==> config.mk <==
export PLATFORM = ihp-sg13g2
export DESIGN_NAME = lcd_spi_panel_rx
export DESIGN_NICKNAME = d
export VERILOG_FILES = /design/src/rtl/lcd_spi_panel_rx_pkg.sv /design/src/rtl/lcd_spi_panel_rx_spi_byte_rx.sv /design/src/rtl/lcd_spi_panel_rx.sv
export SDC_FILE = /design/constraint.sdc
export NUM_CORES = 1
export LEC_CHECK = 0
export ABC_AREA = 1
export BUFFER_PORTS_ARGS = -buffer_cell sg13g2_buf_2
export CAP_MARGIN = 20
export CORE_MARGIN = 25
export CORE_UTILIZATION = 35
export DETAILED_ROUTE_END_ITERATION = 10
export SYNTH_ARGS = -nofsm -noshare
export SYNTH_HDL_FRONTEND = slang
export SYNTH_SLANG_ARGS = --single-unit
export TNS_END_PERCENT = 100
==> constraint.sdc <==
create_clock -name clk -period 2 [get_ports clk]
set_input_delay 0.1 -clock clk [delete_from_list [all_inputs] [get_ports clk]]
set_output_delay 0.1 -clock clk [all_outputs]
set_load 0.01 [all_outputs]
==> src/rtl/lcd_spi_panel_rx_pkg.sv <==
// Shared opcodes, reset constants and decoder state type for the LCD SPI panel receiver.
package lcd_spi_panel_rx_pkg;

  localparam logic [7:0] OP_SWRESET = 8'h01;
  localparam logic [7:0] OP_SLPIN   = 8'h10;
  localparam logic [7:0] OP_SLPOUT  = 8'h11;
  localparam logic [7:0] OP_INVOFF  = 8'h20;
  localparam logic [7:0] OP_INVON   = 8'h21;
  localparam logic [7:0] OP_DISPOFF = 8'h28;
  localparam logic [7:0] OP_DISPON  = 8'h29;
  localparam logic [7:0] OP_CASET   = 8'h2A;
  localparam logic [7:0] OP_RASET   = 8'h2B;
  localparam logic [7:0] OP_RAMWR   = 8'h2C;
  localparam logic [7:0] OP_MADCTL  = 8'h36;
  localparam logic [7:0] OP_COLMOD  = 8'h3A;

  localparam logic [7:0] COLMOD_RST = 8'h66;

  typedef enum logic [1:0] {
    ST_IDLE   = 2'd0,
    ST_ARGS   = 2'd1,
    ST_RAM_HI = 2'd2,
    ST_RAM_LO = 2'd3
  } dec_state_t;

endpackage

==> src/rtl/lcd_spi_panel_rx_spi_byte_rx.sv <==
// SPI mode-0 byte receiver: synchronizes the link into clk, detects SCK rising
// edges while CS is low and assembles MSB-first bytes with their DC flag.
module spi_byte_rx #(
  parameter int SYNC_STG = 2
) (
  input  logic       clk,
  input  logic       resetn,
  input  logic       spi_clk,
  input  logic       spi_cs,
  input  logic       spi_dc,
  input  logic       spi_mosi,
  output logic       byte_valid,
  output logic [7:0] byte_data,
  output logic       byte_dc
);

  logic [SYNC_STG-1:0] sck_sync, cs_sync, dc_sync, mosi_sync;
  logic                sck_q;
  logic                sck_s, cs_s, dc_s, mosi_s;
  logic                sck_rise;
  logic [6:0]          shreg;
  logic [2:0]          bit_cnt;

  assign sck_s  = sck_sync[SYNC_STG-1];
  assign cs_s   = cs_sync[SYNC_STG-1];
  assign dc_s   = dc_sync[SYNC_STG-1];
  assign mosi_s = mosi_sync[SYNC_STG-1];

  // SCK edges are ignored while CS is deasserted.
  assign sck_rise = sck_s & ~sck_q & ~cs_s;

  // Synchronizer chains plus the SCK edge-detect register; CS resets to inactive.
  always_ff @(posedge clk or negedge resetn) begin
    if (!resetn) begin
      sck_sync  <= '0;
      cs_sync   <= '1;
      dc_sync   <= '0;
      mosi_sync <= '0;
      sck_q     <= 1'b0;
    end else begin
      sck_sync  <= {sck_sync[SYNC_STG-2:0], spi_clk};
      cs_sync   <= {cs_sync[SYNC_STG-2:0], spi_cs};
      dc_sync   <= {dc_sync[SYNC_STG-2:0], spi_dc};
      mosi_sync <= {mosi_sync[SYNC_STG-2:0], spi_mosi};
      sck_q     <= sck_s;
    end
  end

  // Shift in MOSI on each qualified SCK rise; the 8th bit produces a one-clk byte strobe.
  // CS high drops any partial byte by clearing the bit count.
  always_ff @(posedge clk or negedge resetn) begin
    if (!resetn) begin
      shreg      <= '0;
      bit_cnt    <= '0;
      byte_valid <= 1'b0;
      byte_data  <= '0;
      byte_dc    <= 1'b0;
    end else begin
      byte_valid <= 1'b0;
      if (cs_s) begin
        bit_cnt <= '0;
      end else if (sck_rise) begin
        shreg   <= {shreg[5:0], mosi_s};
        bit_cnt <= bit_cnt + 3'd1;
        if (bit_cnt == 3'd7) begin
          byte_valid <= 1'b1;
          byte_data  <= {shreg, mosi_s};
          byte_dc    <= dc_s;
        end
      end
    end
  end

endmodule

==> src/rtl/lcd_spi_panel_rx.sv <==
// Panel-side receiver for the 4-wire SPI LCD link: decodes the ST7789-style
// command subset and emits addressed RGB565 pixel writes.
//
//   state     | meaning
//   ----------+-----------------------------------------------------
//   ST_IDLE   | no command expecting data; data bytes are dropped
//   ST_ARGS   | collecting arguments of CASET/RASET/MADCTL/COLMOD
//   ST_RAM_HI | RAMWR active, waiting for pixel high byte
//   ST_RAM_LO | RAMWR active, high byte held, waiting for low byte
module lcd_spi_panel_rx
  import lcd_spi_panel_rx_pkg::*;
#(
  parameter int ADDR_W   = 9,
  parameter int SYNC_STG = 2
) (
  input  logic              clk,
  input  logic              resetn,
  input  logic              spi_clk,
  input  logic              spi_cs,
  input  logic              spi_dc,
  input  logic              spi_mosi,
  output logic              cmd_valid,
  output logic [7:0]        cmd_byte,
  output logic              pix_valid,
  output logic [ADDR_W-1:0] pix_x,
  output logic [ADDR_W-1:0] pix_y,
  output logic [15:0]       pix_data,
  output logic              frame_done,
  output logic              sleep_out,
  output logic              display_on,
  output logic              invert_on,
  output logic [7:0]        madctl,
  output logic [7:0]        colmod
);

  logic              rx_valid;
  logic [7:0]        rx_byte;
  logic              rx_dc;

  dec_state_t        state;
  logic [7:0]        cur_cmd;
  logic [2:0]        arg_idx;
  logic [7:0]        hi_byte;
  logic [ADDR_W-1:0] xs, xe, ys, ye;
  logic [ADDR_W-1:0] cur_x, cur_y;

  spi_byte_rx #(.SYNC_STG(SYNC_STG)) u_byte_rx (
    .clk        (clk),
    .resetn     (resetn),
    .spi_clk    (spi_clk),
    .spi_cs     (spi_cs),
    .spi_dc     (spi_dc),
    .spi_mosi   (spi_mosi),
    .byte_valid (rx_valid),
    .byte_data  (rx_byte),
    .byte_dc    (rx_dc)
  );

  // Coordinates keep only the low ADDR_W bits of the 16-bit argument (ADDR_W in 9..16).
  function automatic logic [ADDR_W-1:0] set_hi(input logic [ADDR_W-1:0] cur, input logic [7:0] b);
    return ADDR_W'({b, cur[7:0]});
  endfunction

  function automatic logic [ADDR_W-1:0] set_lo(input logic [ADDR_W-1:0] cur, input logic [7:0] b);
    return {cur[ADDR_W-1:8], b};
  endfunction

  // Decoder FSM with window/cursor and status registers; all outputs registered.
  always_ff @(posedge clk or negedge resetn) begin
    if (!resetn) begin
      state      <= ST_IDLE;
      cmd_valid  <= 1'b0;
      cmd_byte   <= '0;
      cur_cmd    <= '0;
      arg_idx    <= '0;
      hi_byte    <= '0;
      xs         <= '0;
      xe         <= '1;
      ys         <= '0;
      ye         <= '1;
      cur_x      <= '0;
      cur_y      <= '0;
      pix_valid  <= 1'b0;
      pix_x      <= '0;
      pix_y      <= '0;
      pix_data   <= '0;
      frame_done <= 1'b0;
      sleep_out  <= 1'b0;
      display_on <= 1'b0;
      invert_on  <= 1'b0;
      madctl     <= '0;
      colmod     <= COLMOD_RST;
    end else begin
      cmd_valid  <= 1'b0;
      pix_valid  <= 1'b0;
      frame_done <= 1'b0;
      if (rx_valid && !rx_dc) begin
        // A command always wins; a half-received pixel is simply abandoned.
        cmd_valid <= 1'b1;
        cmd_byte  <= rx_byte;
        cur_cmd   <= rx_byte;
        arg_idx   <= '0;
        state     <= ST_IDLE;
        case (rx_byte)
          OP_RAMWR: begin
            state <= ST_RAM_HI;
            cur_x <= xs;
            cur_y <= ys;
          end
          OP_CASET, OP_RASET, OP_MADCTL, OP_COLMOD: state <= ST_ARGS;
          OP_SWRESET: begin
            hi_byte    <= '0;
            xs         <= '0;
            xe         <= '1;
            ys         <= '0;
            ye         <= '1;
            cur_x      <= '0;
            cur_y      <= '0;
            pix_x      <= '0;
            pix_y      <= '0;
            pix_data   <= '0;
            sleep_out  <= 1'b0;
            display_on <= 1'b0;
            invert_on  <= 1'b0;
            madctl     <= '0;
            colmod     <= COLMOD_RST;
          end
          OP_SLPIN:   sleep_out  <= 1'b0;
          OP_SLPOUT:  sleep_out  <= 1'b1;
          OP_INVOFF:  invert_on  <= 1'b0;
          OP_INVON:   invert_on  <= 1'b1;
          OP_DISPOFF: display_on <= 1'b0;
          OP_DISPON:  display_on <= 1'b1;
          default: ;
        endcase
      end else if (rx_valid) begin
        case (state)
          ST_ARGS: begin
            // Saturate so surplus arguments fall through to the default arms.
            if (arg_idx != 3'd4) arg_idx <= arg_idx + 3'd1;
            case (cur_cmd)
              OP_CASET: begin
                case (arg_idx)
                  3'd0:    xs <= set_hi(xs, rx_byte);
                  3'd1:    xs <= set_lo(xs, rx_byte);
                  3'd2:    xe <= set_hi(xe, rx_byte);
                  3'd3:    xe <= set_lo(xe, rx_byte);
                  default: ;
                endcase
              end
              OP_RASET: begin
                case (arg_idx)
                  3'd0:    ys <= set_hi(ys, rx_byte);
                  3'd1:    ys <= set_lo(ys, rx_byte);
                  3'd2:    ye <= set_hi(ye, rx_byte);
                  3'd3:    ye <= set_lo(ye, rx_byte);
                  default: ;
                endcase
              end
              OP_MADCTL: if (arg_idx == 3'd0) madctl <= rx_byte;
              OP_COLMOD: if (arg_idx == 3'd0) colmod <= rx_byte;
              default: ;
            endcase
          end
          ST_RAM_HI: begin
            hi_byte <= rx_byte;
            state   <= ST_RAM_LO;
          end
          ST_RAM_LO: begin
            pix_valid <= 1'b1;
            pix_data  <= {hi_byte, rx_byte};
            pix_x     <= cur_x;
            pix_y     <= cur_y;
            // Raster advance; an inverted window (xs > xe) just wraps mod 2^ADDR_W.
            if (cur_x == xe) begin
              cur_x <= xs;
              if (cur_y == ye) begin
                cur_y      <= ys;
                frame_done <= 1'b1;
              end else begin
                cur_y <= cur_y + 1'b1;
              end
            end else begin
              cur_x <= cur_x + 1'b1;
            end
            state <= ST_RAM_HI;
          end
          default: ;
        endcase
      end
    end
  end

endmodule
==> impl_metrics.csv, run 1 <==
group,metric,value,unit
die,initial_utilization,0.359,
finish,multi_input_area,4880,µm²
placed_design,detailedPlace.worstSlack,0.392,ns
grt,grt_pass1_wl,41500,µm
power_and_ir_drop,p_leak,1460,nW
grt,grt_pass1_vias,6080,
placed_design,place_area,14300,µm²
die,well_tap_count,0,
die,coreArea,37800,µm²
worst_setup_path,cp_slowest_stage_delay,0.27,ns
logic_synthesis,netlist.area_leader.share,0.577,
finish,final_common_cell,"nand2_1",
routing,avgViaCountPerCell,5.89,
placed_design,hpwl,20500,µm
finish,final_nets,988,
clock_tree,clock-sinks,160,
finish,fin_area,15900,µm²
grt,grt_usage,0.0585,
die,dieArea,61000,µm²
clock_tree,clkTransAtPathRegs,0.03,ns
worst_setup_path,rr_endpoint,"cur_y[4]",
worst_setup_path,path_class,"reg -> reg",
clock_tree,cts_tree,"done",
hold_path,hold_start,"u_byte_rx.dc_sync[0]",
logic_synthesis,syn_avg_cell_area,16.5,µm²
grt,antenna_found_initial,0,
hold_path,hold_path.class,"reg -> reg",
logic_synthesis,ys_ff_latch,160,
logic_synthesis,synth_area_leaders,"dfrbpq_1, nand2_1, o21ai_1",
die,die_height,247,µm
worst_setup_path,cp_data_required_time,2.24,ns
routing,wl_metal2,14300,µm
finish,mostFrequentLayoutCells,"nand2_1, dfrbpq_1, o21ai_1",
routing,drtPass1Iterations,5,
hold_path,hold_depth,0,
routing,routed-wl-metal4,508,µm
timing,finalSetupTns,0,ns
clock_tree,root_buffer,"buf_8",
logic_synthesis,ys_warn_count,1,
timing,worst_pin_slew,0.348,ns
finish,n_fill_cell,2300,
die,io_pins,70,
timing,period_needed,1.67,ns
routing,first_iter_violations,231,
finish,seqCellArea,7840,µm²
worst_setup_path,critPathSlowestCell,"nand4_1",
timing,max_freq,598,MHz
timing,rsz0062_at_grt,"no",
worst_setup_path,regToRegStartpoint,"u_byte_rx.byte_data[6]",
die,die_w,247,µm
clock_tree,clkLatencyLatePin,0.37,ns
finish,fin_util,0.421,
routing,drt-total-wl,26500,µm
hold_path,min_to,"u_byte_rx.dc_sync[1]",
clock_tree,cts_buffer_depth,3,
timing,hold_violations,0,
timing,slew_headroom,0.861,
timing,final-setup-viol-count,0,
worst_setup_path,critPathMaxFanout,7,
power_and_ir_drop,peakVddDrop,5.50,mV
routing,metal3_length,11700,µm
die,num_rows,51,
worst_setup_path,cp.arrival,1.91,ns
placed_design,port_buffers,69,
logic_synthesis,synth_flop_cell,"dfrbpq_1",
routing,num_vias,5776,
worst_setup_path,end_kind,"flip-flop",
timing,maxSlewViolCount,0,
clock_tree,numCtsBuffers,49,
timing,fin_ws,0.328,ns
logic_synthesis,ys_types,33,
status,violations,"max-fanout violations",
grt,grt_overflow,0,
timing,clock_skew,0.00779,ns
run,maxCapViolCount,0,
status,run_status,"complete, but fails checks",
worst_setup_path,reg2reg_slack,0.33,ns
clock_tree,cts-htree-levels,5,
placed_design,place.gp.congestion,0.491,
finish,layout-area-overhead-vs-synth,17.3,%
logic_synthesis,synth_area,13600,µm²
logic_synthesis,synth_area_leader_cell,"dfrbpq_1",
logic_synthesis,syn-num-nets,827,
grt,grt_max_degree,17,
finish,drive_gt1_frac,0.152,
worst_setup_path,setup.worst_path.start_class,"flip-flop",
timing,post-route-period-util,0.836,
worst_setup_path,r2r_cells,10,
logic_synthesis,synth-seq-area-share,0.577,
routing,final_antenna_net_count,0,
timing,drv_fanout,1,
worst_setup_path,crit_chain,"nor2_2 -> inv_1 -> nor3_1 -> nand4_1 -> nand2_2 -> nand2_1 -> inv_8 -> buf_1 -> nor2_1 -> a21oi_1",
routing,route.detailed.drc,0,
finish,antenna_cells,0,
routing,avgRoutedWirePerCell,27.0,µm
logic_synthesis,netlist_instances,821,
power_and_ir_drop,p_per_area,500,nW/µm²
==> synthesized netlist by cell type, types with 3 or more instances <==
library cell,n
nand3_1,56
nor4_1,4
nor2b_1,8
xor2_1,8
o21ai_1,87
nand2_1,190
buf_8,4
nor3_2,3
nor3_1,11
inv_1,76
buf_4,7
nand2b_1,5
buf_2,11
inv_2,4
buf_1,14
xnor2_1,11
dfrbpq_1,160
mux2_1,24
nor2_1,73
a21oi_1,31
nand4_1,5
nor2_2,6
nand2_2,10
==> logic make-up after synthesis <==
logic type | Yosys count | share of synthesized area
simple gates | 377 | 0.223
xor+xnor | 19 | 0.0203
flops | 160 | 0.577
mux | 24 | 0.0321
compound gates | 123 | 0.0833
buf+inv | 118 | 0.0640
==> worst max-delay path, delay by kind of cell (launching register included) <==
family          cells  cell delay, ns
compound gates      1            0.07
buf+inv             3            0.27
simple gates        6            1.01
flops               1            0.20
==> state kept, by name, indices dropped and copies added (netlist names), 8 cells and up <==
register,flops
ye,9
pix_y,9
cur_x,9
pix_data,16
u_byte_rx.byte_data,8
xe,9
xs,9
ys,9
madctl,8
cur_cmd,8
hi_byte,8
pix_x,9
colmod,8
cur_y,9
==> cell type report <==
| class | count | share of cell area |
|---|---|---|
| sequential | 160 | 0.492 |
| multi-input combinational | 543 | 0.306 |
| clock buffer | 49 | 0.0944 |
| timing repair buffer | 146 | 0.0780 |
| inverter | 82 | 0.0296 |
==> worst max path at each step <==
| stage | from | end | slack (ns) | depth (start not counted) |
|---|---|---|---|---|
| after global placement | u_byte_rx.byte_data[5] | cur_y[1] | 0.42 | 8 |
| after CTS | u_byte_rx.byte_data[5] | cur_y[5] | 0.38 | 8 |
| after detailed placement | u_byte_rx.byte_data[5] | cur_y[1] | 0.39 | 8 |
| after global routing | u_byte_rx.byte_data[5] | cur_y[2] | 0.14 | 8 |
| final | u_byte_rx.byte_data[6] | cur_y[4] | 0.33 | 10 |
| after floorplan | u_byte_rx.byte_valid | ys[8] | 0.79 | 11 |
==> layer usage <==
layer   track usage  up-vias  share of wire
Metal1            -     3108              -
Metal2        0.144     2597           0.54
Metal3       0.0951       68           0.44
Metal4     0.000352        3          0.019
Metal5            0        -         0.0014
==> stage by stage <==
step	power [mW]	cells	hold slack (ns)
2_1_floorplan	4.50	821	0.132
3_3_place_gp	4.57	926	0.184
3_5_place_dp	4.57	926	0.185
4_1_cts	8.00	980	0.178
5_1_grt	8.17	980	0.182
6_report	7.97	980	0.191
==> what timing repair did <==
item	4_1_cts	5_1_grt
endpoints found under the setup margin	0	0
hold buffers	5	0
gates resized for setup	0	0
setup buffers	0	0
hold endpoints to repair	8	0
==> power breakdown <==
group	switching, mW	internal, mW	total [mW]
Clock	1.05	2.37	3.42
Sequential	0.0280	4.41	4.44
Combinational	0.0576	0.0452	0.103
(Power assumes the default switching activity.)
==> run 2: changes to the inputs <==
==> constraint.sdc (replaced) <==
create_clock -name clk -period 1.55 [get_ports clk]
set_input_delay 0.0775 -clock clk [delete_from_list [all_inputs] [get_ports clk]]
set_output_delay 0.0775 -clock clk [all_outputs]
set_load 0.01 [all_outputs]
==> impl_metrics.csv, run 2 (synthesis results as in run 1) <==
group,metric,value,unit
status,run_status,"complete, but fails checks",
status,violations,"max-fanout violations",
grt,grt_pass1_wl,41700,µm
finish,final_nets,1016,
hold_path,hold_path.class,"in -> reg",
finish,antenna_cells,0,
clock_tree,cts_buffer_depth,3,
clock_tree,cts-htree-levels,5,
worst_setup_path,crit_chain,"inv_1 -> nor2_2 -> inv_2 -> o21ai_1 -> nand2_2 -> or3_1 -> nor2_2 -> buf_2 -> buf_2 -> nand3_1 -> nand2_1",
routing,drt-total-wl,26500,µm
timing,max_freq,699,MHz
routing,drtPass1Iterations,4,
placed_design,place.gp.congestion,0.504,
clock_tree,clock-sinks,160,
routing,route.detailed.drc,0,
power_and_ir_drop,peakVddDrop,57.1,mV
finish,stdcell_count,1008,
worst_setup_path,critPathSlowestCell,"dfrbpq_1",
clock_tree,clkTransAtPathRegs,0.03,ns
clock_tree,clkLatencyLatePin,0.37,ns
timing,post-route-period-util,0.922,
grt,grt_usage,0.0587,
finish,fin_area,16200,µm²
timing,rsz0062_at_grt,"no",
grt,grt_overflow,0,
die,die_height,247,µm
grt,antenna_found_initial,0,
die,die_w,247,µm
finish,largest_reg_flops,16,
timing,holdWs,0.180,ns
die,well_tap_count,0,
timing,final-setup-viol-count,0,
routing,num_vias,5895,
die,coreArea,37800,µm²
worst_setup_path,reg2reg_slack,0.12,ns
timing,drv_fanout,1,
die,io_pins,70,
placed_design,port_buffers,69,
clock_tree,cts_tree,"done",
placed_design,hpwl,20700,µm
worst_setup_path,setup.worst_path.start_class,"flip-flop",
power_and_ir_drop,p_per_area,635,nW/µm²
worst_setup_path,cp.arrival,1.68,ns
timing,maxSlewViolCount,0,
finish,mostFrequentLayoutCells,"nand2_1, dfrbpq_1, buf_1",
die,dieArea,61000,µm²
finish,n_fill_cell,2311,
timing,slew_headroom,0.880,
grt,grt_pass1_vias,6196,
grt,grt_max_degree,17,
timing,period_needed,1.43,ns
worst_setup_path,path_buf_inv,4,
worst_setup_path,end_kind,"flip-flop",
worst_setup_path,critPathMaxFanout,7,
finish,drive_gt1_frac,0.158,
finish,final_common_cell,"nand2_1",
timing,finalSetupTns,0,ns
timing,worst_pin_slew,0.302,ns
timing,fin_ws,0.120,ns
die,num_rows,51,
finish,fin_util,0.427,
routing,avgViaCountPerCell,5.85,
worst_setup_path,path_class,"reg -> reg",
power_and_ir_drop,power.total,10.3,mW
routing,final_antenna_net_count,0,
placed_design,place_area,14600,µm²
worst_setup_path,critPathTopFamily,"simple AND/OR/NAND/NOR gates",
run,maxCapViolCount,0,
finish,top_register,"pix_data",
clock_tree,numCtsBuffers,49,
routing,avgRoutedWirePerCell,26.3,µm
placed_design,detailedPlace.worstSlack,0.0768,ns
finish,seqCellArea,7840,µm²
routing,first_iter_violations,298,
placed_design,dp_cells,953,
finish,layout-area-overhead-vs-synth,19.0,%
die,initial_utilization,0.359,
worst_setup_path,cp_slowest_stage_delay,0.22,ns
finish,multi_input_area,4880,µm²
power_and_ir_drop,p_leak,1440,nW
worst_setup_path,cp_data_required_time,1.80,ns
timing,hold_violations,0,
timing,clock_skew,0.0115,ns
clock_tree,root_buffer,"buf_8",
## run 2: changes by cell type in the layout (fill, tap and decap cells not counted)
cell | previous run | this run
buf_8 | 33 | 34
buf_1 | 68 | 88
buf_2 | 72 | 79
nand2_2 | 10 | 11
nand2_1 | 190 | 189
inv_1 | 76 | 75
inv_2 | 4 | 5
## run 2: power breakdown
part | internal [mW] | switching [mW] | total (mW)
Combinational | 0.0618 | 0.0719 | 0.134
Clock | 3.06 | 1.35 | 4.41
Sequential | 5.70 | 0.0369 | 5.73
Total | 8.81 | 1.46 | 10.3
## run 2: layer usage
metal | global-route usage | up-vias | routed length, µm
Metal4 | 0.000634 | 0 | 547
Metal1 | - | 3166 | -
Metal3 | 0.0966 | 100 | 11900
Metal5 | 0 | - | 0
Metal2 | 0.142 | 2629 | 14100
## run 2: area by class of cell
cell class              count  area share
flip-flops and latches    160       0.485
multi-input cells         543       0.302
clock buffers              49      0.0930
repair buffers            174      0.0912
inverters                  82      0.0293
## run 2: what timing repair did
item,CTS,global route
setup buffers,0,1
hold buffers,5,0
endpoints found under the setup margin,0,26
endpoints found under the hold margin,6,0
resized for setup,0,5
## run 2: worst paths after layout
| path | to | depth (start not counted) | from |
|---|---|---|---|
| worst max-delay path | madctl[7] | 11 | u_byte_rx.byte_valid |
| worst min-delay path | u_byte_rx.mosi_sync[0] | 2 | spi_mosi |
| worst max register to register | madctl[7] | 11 | u_byte_rx.byte_valid |
| worst min register to register | u_byte_rx.cs_sync[1] | 0 | u_byte_rx.cs_sync[0] |
| max in group asynchronous | xs[3] | 5 | resetn |
| min in group asynchronous | u_byte_rx.cs_sync[0] | 2 | resetn |
==> run 3: changes to the inputs <==
--- a/config.mk
+++ b/config.mk
@@ -6,6 +6,7 @@
 export NUM_CORES = 1
 export LEC_CHECK = 0
 export ABC_AREA = 1
+export ABC_CLOCK_PERIOD_IN_PS = 1300
 export BUFFER_PORTS_ARGS = -buffer_cell sg13g2_buf_2
 export CAP_MARGIN = 20
 export CORE_MARGIN = 25
==> constraint.sdc (replaced) <==
create_clock -name clk -period 1.3 [get_ports clk]
set_input_delay 0.065 -clock clk [delete_from_list [all_inputs] [get_ports clk]]
set_output_delay 0.065 -clock clk [all_outputs]
set_load 0.01 [all_outputs]
==> impl_metrics.csv, run 3 (synthesis results as in run 1) <==
group,metric,value,unit
status,run_status,"complete, but fails checks",
status,violations,"max-fanout violations",
clock_tree,cts_tree,"done",
power_and_ir_drop,peakVddDrop,26.5,mV
worst_setup_path,setup.worst_path.start_class,"flip-flop",
routing,avgRoutedWirePerCell,25.8,µm
die,coreArea,37800,µm²
timing,holdWs,0.160,ns
grt,antenna_found_initial,0,
finish,top_register,"pix_data",
finish,mostFrequentLayoutCells,"nand2_1, dfrbpq_1, buf_1",
worst_setup_path,critPathMostFrequentCell,"nor2_2",
timing,period_needed,1.28,ns
timing,maxSlewViolCount,0,
die,die_w,247,µm
routing,avgViaCountPerCell,5.78,
hold_path,hold_path.class,"in -> reg",
routing,drt-total-wl,27700,µm
grt,grt_usage,0.0602,
clock_tree,clkLatencyLatePin,0.37,ns
routing,final_antenna_net_count,0,
finish,fin_util,0.452,
die,io_pins,70,
timing,drv_fanout,1,
worst_setup_path,cp_data_required_time,1.53,ns
finish,drive_gt1_frac,0.217,
placed_design,dp_cells,1004,
grt,grt_max_degree,17,
placed_design,port_buffers,69,
grt,grt_pass1_vias,6317,
timing,rsz0062_at_grt,"yes",
clock_tree,numCtsBuffers,49,
timing,final-setup-viol-count,0,
timing,slew_headroom,0.865,
timing,post-route-period-util,0.988,
placed_design,hpwl,21500,µm
routing,num_vias,6217,
finish,largest_reg_flops,16,
clock_tree,clock-sinks,160,
worst_setup_path,end_kind,"flip-flop",
worst_setup_path,critPathSlowestCell,"nor4_2",
worst_setup_path,reg2reg_slack,0.02,ns
finish,final_nets,1083,
worst_setup_path,crit_chain,"nor2_2 -> nand3_1 -> nor2_2 -> nor2_2 -> buf_1 -> nor4_2 -> nand2_2 -> buf_8 -> buf_8 -> o21ai_1",
finish,layout-area-overhead-vs-synth,25.8,%
finish,seqCellArea,7850,µm²
run,maxCapViolCount,0,
timing,max_freq,779,MHz
timing,clock_skew,0.00780,ns
die,well_tap_count,0,
power_and_ir_drop,p_per_area,718,nW/µm²
worst_setup_path,cp.arrival,1.52,ns
die,initial_utilization,0.359,
die,num_rows,51,
worst_setup_path,critPathTopFamily,"simple AND/OR/NAND/NOR gates",
placed_design,place_area,15100,µm²
die,die_height,247,µm
clock_tree,clkTransAtPathRegs,0.02,ns
clock_tree,cts-htree-levels,5,
power_and_ir_drop,power.total,12.3,mW
clock_tree,root_buffer,"buf_8",
die,dieArea,61000,µm²
finish,stdcell_count,1075,
grt,grt_pass1_wl,42700,µm
finish,multi_input_area,4970,µm²
grt,grt_overflow,0,
worst_setup_path,cp_slowest_stage_delay,0.19,ns
timing,finalSetupTns,0,ns
power_and_ir_drop,p_leak,1390,nW
timing,hold_violations,0,
placed_design,detailedPlace.worstSlack,-0.0221,ns
worst_setup_path,path_buf_inv,3,
worst_setup_path,critPathMaxFanout,7,
timing,fin_ws,0.0162,ns
routing,first_iter_violations,329,
clock_tree,cts_buffer_depth,3,
worst_setup_path,path_class,"reg -> reg",
routing,drtPass1Iterations,4,
finish,final_common_cell,"nand2_1",
finish,fin_area,17100,µm²
placed_design,place.gp.congestion,0.497,
finish,n_fill_cell,2281,
finish,antenna_cells,0,
routing,route.detailed.drc,0,
timing,worst_pin_slew,0.338,ns
[run 3: repair_timing]
item / in CTS / in global routing
pin swaps: 1 / 21
resized for setup: 2 / 60
hold endpoints to repair: 7 / 0
setup endpoints to repair: 20 / 77
hold buffers: 5 / 0
setup buffers: 1 / 16
[run 3: per-layer routing]
layer | routed length [µm] | GRT usage | vias up | share of wire
Metal1 | - | - | 3316 | -
Metal5 | 41 | 0 | - | 0.0015
Metal4 | 686 | 0.00148 | 5 | 0.025
Metal2 | 15100 | 0.148 | 2769 | 0.54
Metal3 | 11900 | 0.0969 | 127 | 0.43
[run 3: area by class of cell]
class	instances	area share
Clock buffer	49	0.0880
Multi-Input combinational cell	543	0.291
Timing Repair Buffer	241	0.134
Sequential cell	160	0.459
Inverter	82	0.0277
[run 3: power by group]
| part | internal [mW] | total, mW | switching (mW) |
|---|---|---|---|
| logic | 0.0753 | 0.162 | 0.0864 |
| registers | 6.79 | 6.84 | 0.0460 |
| clock network | 3.64 | 5.26 | 1.62 |
[run 3: final timing paths]
| path | start | endpoint | depth (start not counted) |
|---|---|---|---|
| setup / recovery | u_byte_rx.byte_data[7] | ye[6] | 10 |
| hold / removal | spi_dc | u_byte_rx.dc_sync[0] | 2 |
| setup reg to reg | u_byte_rx.byte_data[7] | ye[6] | 10 |
| hold reg to reg | u_byte_rx.mosi_sync[0] | u_byte_rx.mosi_sync[1] | 0 |
| max in group asynchronous | resetn | hi_byte[5] | 4 |
| min in group asynchronous | resetn | u_byte_rx.bit_cnt[0] | 2 |
[run 3: worst register-to-register path: cells and delay by family, from the launching register on]
family / cells / stage delay [ns]
AOI/OAI and AO/OA: 1 / 0.09
buffers and inverters: 3 / 0.26
DFF: 1 / 0.18
and+or+nand+nor: 6 / 0.61
